--- config.mk ---
export PLATFORM = asap7
export DESIGN_NAME = true_dpr
export DESIGN_NICKNAME = d
export VERILOG_FILES = /design/src/rtl/true_dpr.sv
export SDC_FILE = /design/constraint.sdc
export NUM_CORES = 2
export LEC_CHECK = 0
export BUFFER_PORTS_ARGS = -buffer_cell BUFx3_ASAP7_75t_R
export CAP_MARGIN = 20
export CORE_UTILIZATION = 60
export CORNER = BC
export DETAILED_ROUTE_END_ITERATION = 6
export PLACE_DENSITY = 0.79
export SETUP_SLACK_MARGIN = 5.0
export SLEW_MARGIN = 20
export SYNTH_ARGS = -nofsm -noshare
export SYNTH_HDL_FRONTEND = slang
export SYNTH_SLANG_ARGS = --single-unit
--- constraint.sdc ---
# times in ps, capacitances in fF
create_clock -name clk -period 370 [get_ports clk]
set_clock_uncertainty 20 [all_clocks]
set_input_delay 74 -clock clk [delete_from_list [all_inputs] [get_ports clk]]
set_output_delay 74 -clock clk [all_outputs]
set_load 2 [all_outputs]
--- src/rtl/true_dpr.sv ---
// true_dpr: true dual-port synchronous RAM, two independent read/write ports
// (A and B) on one clock, registered read data with one cycle of latency.
//
// Ports:
//   clk, rst_n             clock; asynchronous active-low reset (clears dout only)
//   en_a, we_a             port A enable and write enable (we qualified by en)
//   addr_a, din_a, dout_a  port A address, write data, registered read data
//   en_b, we_b             port B enable and write enable
//   addr_b, din_b, dout_b  port B address, write data, registered read data
//
// Collisions: when both ports write the same word, port A's data is stored.
// A read of a word being written by the other port returns the old contents.
module true_dpr #(
  parameter int ADDR_SIZE  = 8,
  parameter int DATA_SIZE  = 8,
  parameter int RAM_SIZE   = 1 << ADDR_SIZE,
  parameter int WRITE_MODE = 0
) (
  input  logic                 clk,
  input  logic                 rst_n,
  input  logic                 en_a,
  input  logic                 we_a,
  input  logic [ADDR_SIZE-1:0] addr_a,
  input  logic [DATA_SIZE-1:0] din_a,
  output logic [DATA_SIZE-1:0] dout_a,
  input  logic                 en_b,
  input  logic                 we_b,
  input  logic [ADDR_SIZE-1:0] addr_b,
  input  logic [DATA_SIZE-1:0] din_b,
  output logic [DATA_SIZE-1:0] dout_b
);

  // One extra bit so RAM_SIZE == 2^ADDR_SIZE is representable.
  localparam logic [ADDR_SIZE:0] RAM_SIZE_W = (ADDR_SIZE + 1)'(RAM_SIZE);

  logic [DATA_SIZE-1:0] mem [RAM_SIZE];

  logic                 in_range_a, in_range_b;
  logic                 wr_a, wr_b;
  logic [DATA_SIZE-1:0] rd_a, rd_b;
  logic [DATA_SIZE-1:0] dout_a_d, dout_a_q;
  logic [DATA_SIZE-1:0] dout_b_d, dout_b_q;

  always_comb begin
    in_range_a = ({1'b0, addr_a} < RAM_SIZE_W);
    in_range_b = ({1'b0, addr_b} < RAM_SIZE_W);
    wr_a       = en_a && we_a && in_range_a;
    wr_b       = en_b && we_b && in_range_b;
    // Array contents before this edge's writes; out-of-range reads return 0.
    rd_a       = in_range_a ? mem[addr_a] : '0;
    rd_b       = in_range_b ? mem[addr_b] : '0;
  end

  always_comb begin
    dout_a_d = dout_a_q;
    if (en_a) begin
      if (we_a && (WRITE_MODE == 0)) dout_a_d = din_a;
      else                           dout_a_d = rd_a;
    end
  end

  always_comb begin
    dout_b_d = dout_b_q;
    if (en_b) begin
      if (we_b && (WRITE_MODE == 0)) dout_b_d = din_b;
      else                           dout_b_d = rd_b;
    end
  end

  // Storage is never reset; writes are only blocked while reset is held.
  // Port B is assigned first so that port A's write wins on a shared address.
  always_ff @(posedge clk) begin
    if (rst_n) begin
      if (wr_b) mem[addr_b] <= din_b;
      if (wr_a) mem[addr_a] <= din_a;
    end
  end

  always_ff @(posedge clk or negedge rst_n) begin
    if (!rst_n) begin
      dout_a_q <= '0;
      dout_b_q <= '0;
    end else begin
      dout_a_q <= dout_a_d;
      dout_b_q <= dout_b_d;
    end
  end

  assign dout_a = dout_a_q;
  assign dout_b = dout_b_q;

endmodule

==> impl_metrics.ini <==
[outcome]
status = complete, no violations

[power_and_ir_drop]
peakVddDrop_v = 0.00724
leakagePower_nw = 1470
comb_power_share = 0.192
swShare = 0.271
p_seq_frac = 0.433
p_int_w = 0.0158
finalPower_w = 0.0217
clockPowerShare = 0.375
power_switching_w = 0.00588
powerDensity_mw_per_mm2 = 9990

[detailed_routing]
drtAntennaViolNets = 0
wl_per_cell_um = 4.22
wirelength_mm = 73.3
vias = 187236
drt-vias-per-instance = 10.8
first_pass_iters = 7
drt-initial-drc-count = 11605
drcViolationCount = 0

[logic_synthesis]
yosys.area_share.simple = 0.229
synthXorXnorAreaFrac = 0
synthAdderAreaFrac = 0
ys_seq_area_frac = 0.286
synth_comb_area_leader = compound AO/OA/AOI/OAI gates
ys_types = 27
synth-seq-cells = 2064
syn_area_mm2 = 0.00211
synthCells = 17421
syn_avg_cell_area_um2 = 0.121
synth_compound_area_frac = 0.388
ys_warn_count = 1

[grt]
track_usage = 0.219
grt_max_degree = 66
grt_pass1_wl_mm = 100
grt_pass1_vias = 150270
grt.overflow.total = 0

[worst_setup_path]
endpoint = dout_a[0]
crit_buf_inv = 6
startpoint = addr_a[1]
critPathMaxFanout = 18
required_ps = 439
path_class = input pin to register
r2r-end = dout_a[0]
slowest_stage = BUFx3
reg2reg_slack_ps = 87
cp-start-kind = input pin
crit_arrival_ps = 402
crit_cells = 14
critPathMaxStageDelay_ps = 35
rr_worst_depth = 11
timing.rr.start = mem[22][0]
crit_path_end_kind = register
path_cells = BUFx12 > BUFx6f > BUFx6f > BUFx3 > NAND2x1 > OA211x2 > OA33x2 > AO21x1 > AND4x1 > OR3x1 > AND3x1 > BUFx2 > OA21x2 > BUFx2
path_delay_family = buffers and inverters

[layout]
final_cell_mix = NAND2x1, OA21x2, NOR2x1
drive_above_1_share = 0.371
num-fill-cells = 17802
seqCellArea_um2 = 603
area_growth_pct = 2.88
fin_util = 0.620
antenna_cells = 0
layout.nets = 16653
mostFrequentLayoutCell = NAND2x1
multiInputGateArea_mm2 = 0.00131

[clocking]
h-tree-depth = 3
path_clk_slew_ps = 17
post-cts-setup-buffers = 0
insertion_delay_ps = 110
cts_tree = built
clock_tree.buffer_depth = 4
cts_made_buffers = 111
clockRootBuffer = BUFx16f
cts_sinks = 2064

[floorplan]
die_area_mm2 = 0.00376
start_util = 0.602
core_mm2 = 0.00351
dieHeight_um = 61.3
ioPinCount = 54
num_rows = 219
die_width_um = 61.3

[timing]
setup_viol = 0
setup_ws_ps = 37.9
setup_tns_ps = 0
worst_pin_slew_ps = 210
period_needed_ps = 332
fmax_mhz = 3010
slew_viol_final = 0
slew_headroom = 0.344
min_period_over_period = 0.898
finalHoldViolCount = 0
rsz0062_at_grt = no

[place]
port_buffers = 53
finalWeightedCongestion = 0.698
pre_cts_ws_ps = -25.5
hpwl_mm = 49.9

[flow_run]
max_cap_violations = 0

[worst_hold_path]
hold_path_class = input pin to register
worst register-to-register path: stages (launching register included):
cell and delay [ps]:
DFFHQNx1 50, NAND2x1 15, OA211x2 21, OA33x2 20, AO21x1 21, AND4x1 35, OR3x1 18, BUFx2 13
AND3x1 17, BUFx2 13, OA21x2 14, BUFx2 13
cell usage after synthesis (all sizes together):
cell / instances / area [um2]
AND3: 253 / 22.1
AO221: 2048 / 299
AND2: 206 / 23.0
DFFHQN: 2048 / 597
OR4: 12 / 1.22
AND4: 60 / 6.12
OA22: 15 / 2.19
OR2: 13 / 1.14
OA21: 2086 / 213
BUF: 2127 / 158
DFFASRHQN: 16 / 6.07
NAND2: 2342 / 205
OA33: 344 / 50.2
AO21: 160 / 14.0
OA211: 2060 / 240
TIEHI: 1 / 0.0437
INV: 1062 / 46.5
OR3: 432 / 37.8
AO32: 10 / 1.17
OR5: 1 / 0.117
NOR2: 2125 / 188
logic make-up (layout without fill, tap and decap cells):
kind of cell           Yosys count  after routing
other                            1             16
AO/OA/AOI/OAI                 6723           6723
flip-flops                    2064           2064
buffers and inverters         3189           2456
AND/OR/NAND/NOR               5444           5444
timing repair:
| item | 4_1_cts | 5_1_grt |
|---|---|---|
| hold buffers | 65 | 0 |
| gates resized for setup | 0 | 0 |
| hold endpoints to repair | 253 | 0 |
| endpoints found under the setup margin | 0 | 0 |
power groups by stage:
stage | clock network [W] | registers [W] | logic [W]
global placement | 0 | 0.00969 | 0.00400
finish | 0.00813 | 0.00939 | 0.00418
floorplan | 0 | 0.00963 | 0.00331
detailed placement | 0 | 0.00969 | 0.00402
CTS | 0.00803 | 0.00940 | 0.00406
global route | 0.00827 | 0.00940 | 0.00422
worst min-delay path by stage:
stage	startpoint	end	slack, ps	cells past startpoint
2_1_floorplan	rst_n	dout_a[0]	37	0
3_3_place_gp	dout_a[2]	dout_a[2]	41	2
3_5_place_dp	dout_b[6]	dout_b[6]	40	2
4_1_cts	addr_a[4]	mem[120][5]	0.2	4
5_1_grt	din_b[5]	mem[255][5]	15	4
6_report	addr_a[4]	mem[120][6]	21	4
routing by layer:
metal / routed length [um] / global-route usage / part of all wire
M6: 339 / 0.00130 / 0.0046
M2: 18600 / 0.480 / 0.25
M4: 17800 / 0.117 / 0.24
M3: 32500 / 0.414 / 0.44
M5: 4060 / 0.0660 / 0.055
M7: 49 / 0.000920 / 0.00067
state kept, by name, indices dropped and copies added (netlist names):
register and flops:
mem 2048, dout_a 8, dout_b 8
metrics by stage:
stage	hold slack (ps)	cell area, um2	cells
3_3_place_gp	40.7	2100	17096
5_1_grt	14.9	2170	17362
2_1_floorplan	37.1	2110	17436
3_5_place_dp	39.9	2100	17096
4_1_cts	0.210	2170	17362
6_report	20.7	2170	17362
area by class of cell:
type | count | area share
multi-input combinational | 12167 | 0.601
sequential | 2064 | 0.278
timing repair buffer | 1193 | 0.0613
clock buffer | 161 | 0.0267
inverter | 1062 | 0.0215
tap | 659 | 0.00884
clock inverter | 40 | 0.00269
tie | 16 | 0.000322
Note: power is estimated with default switching activity, not from simulation.
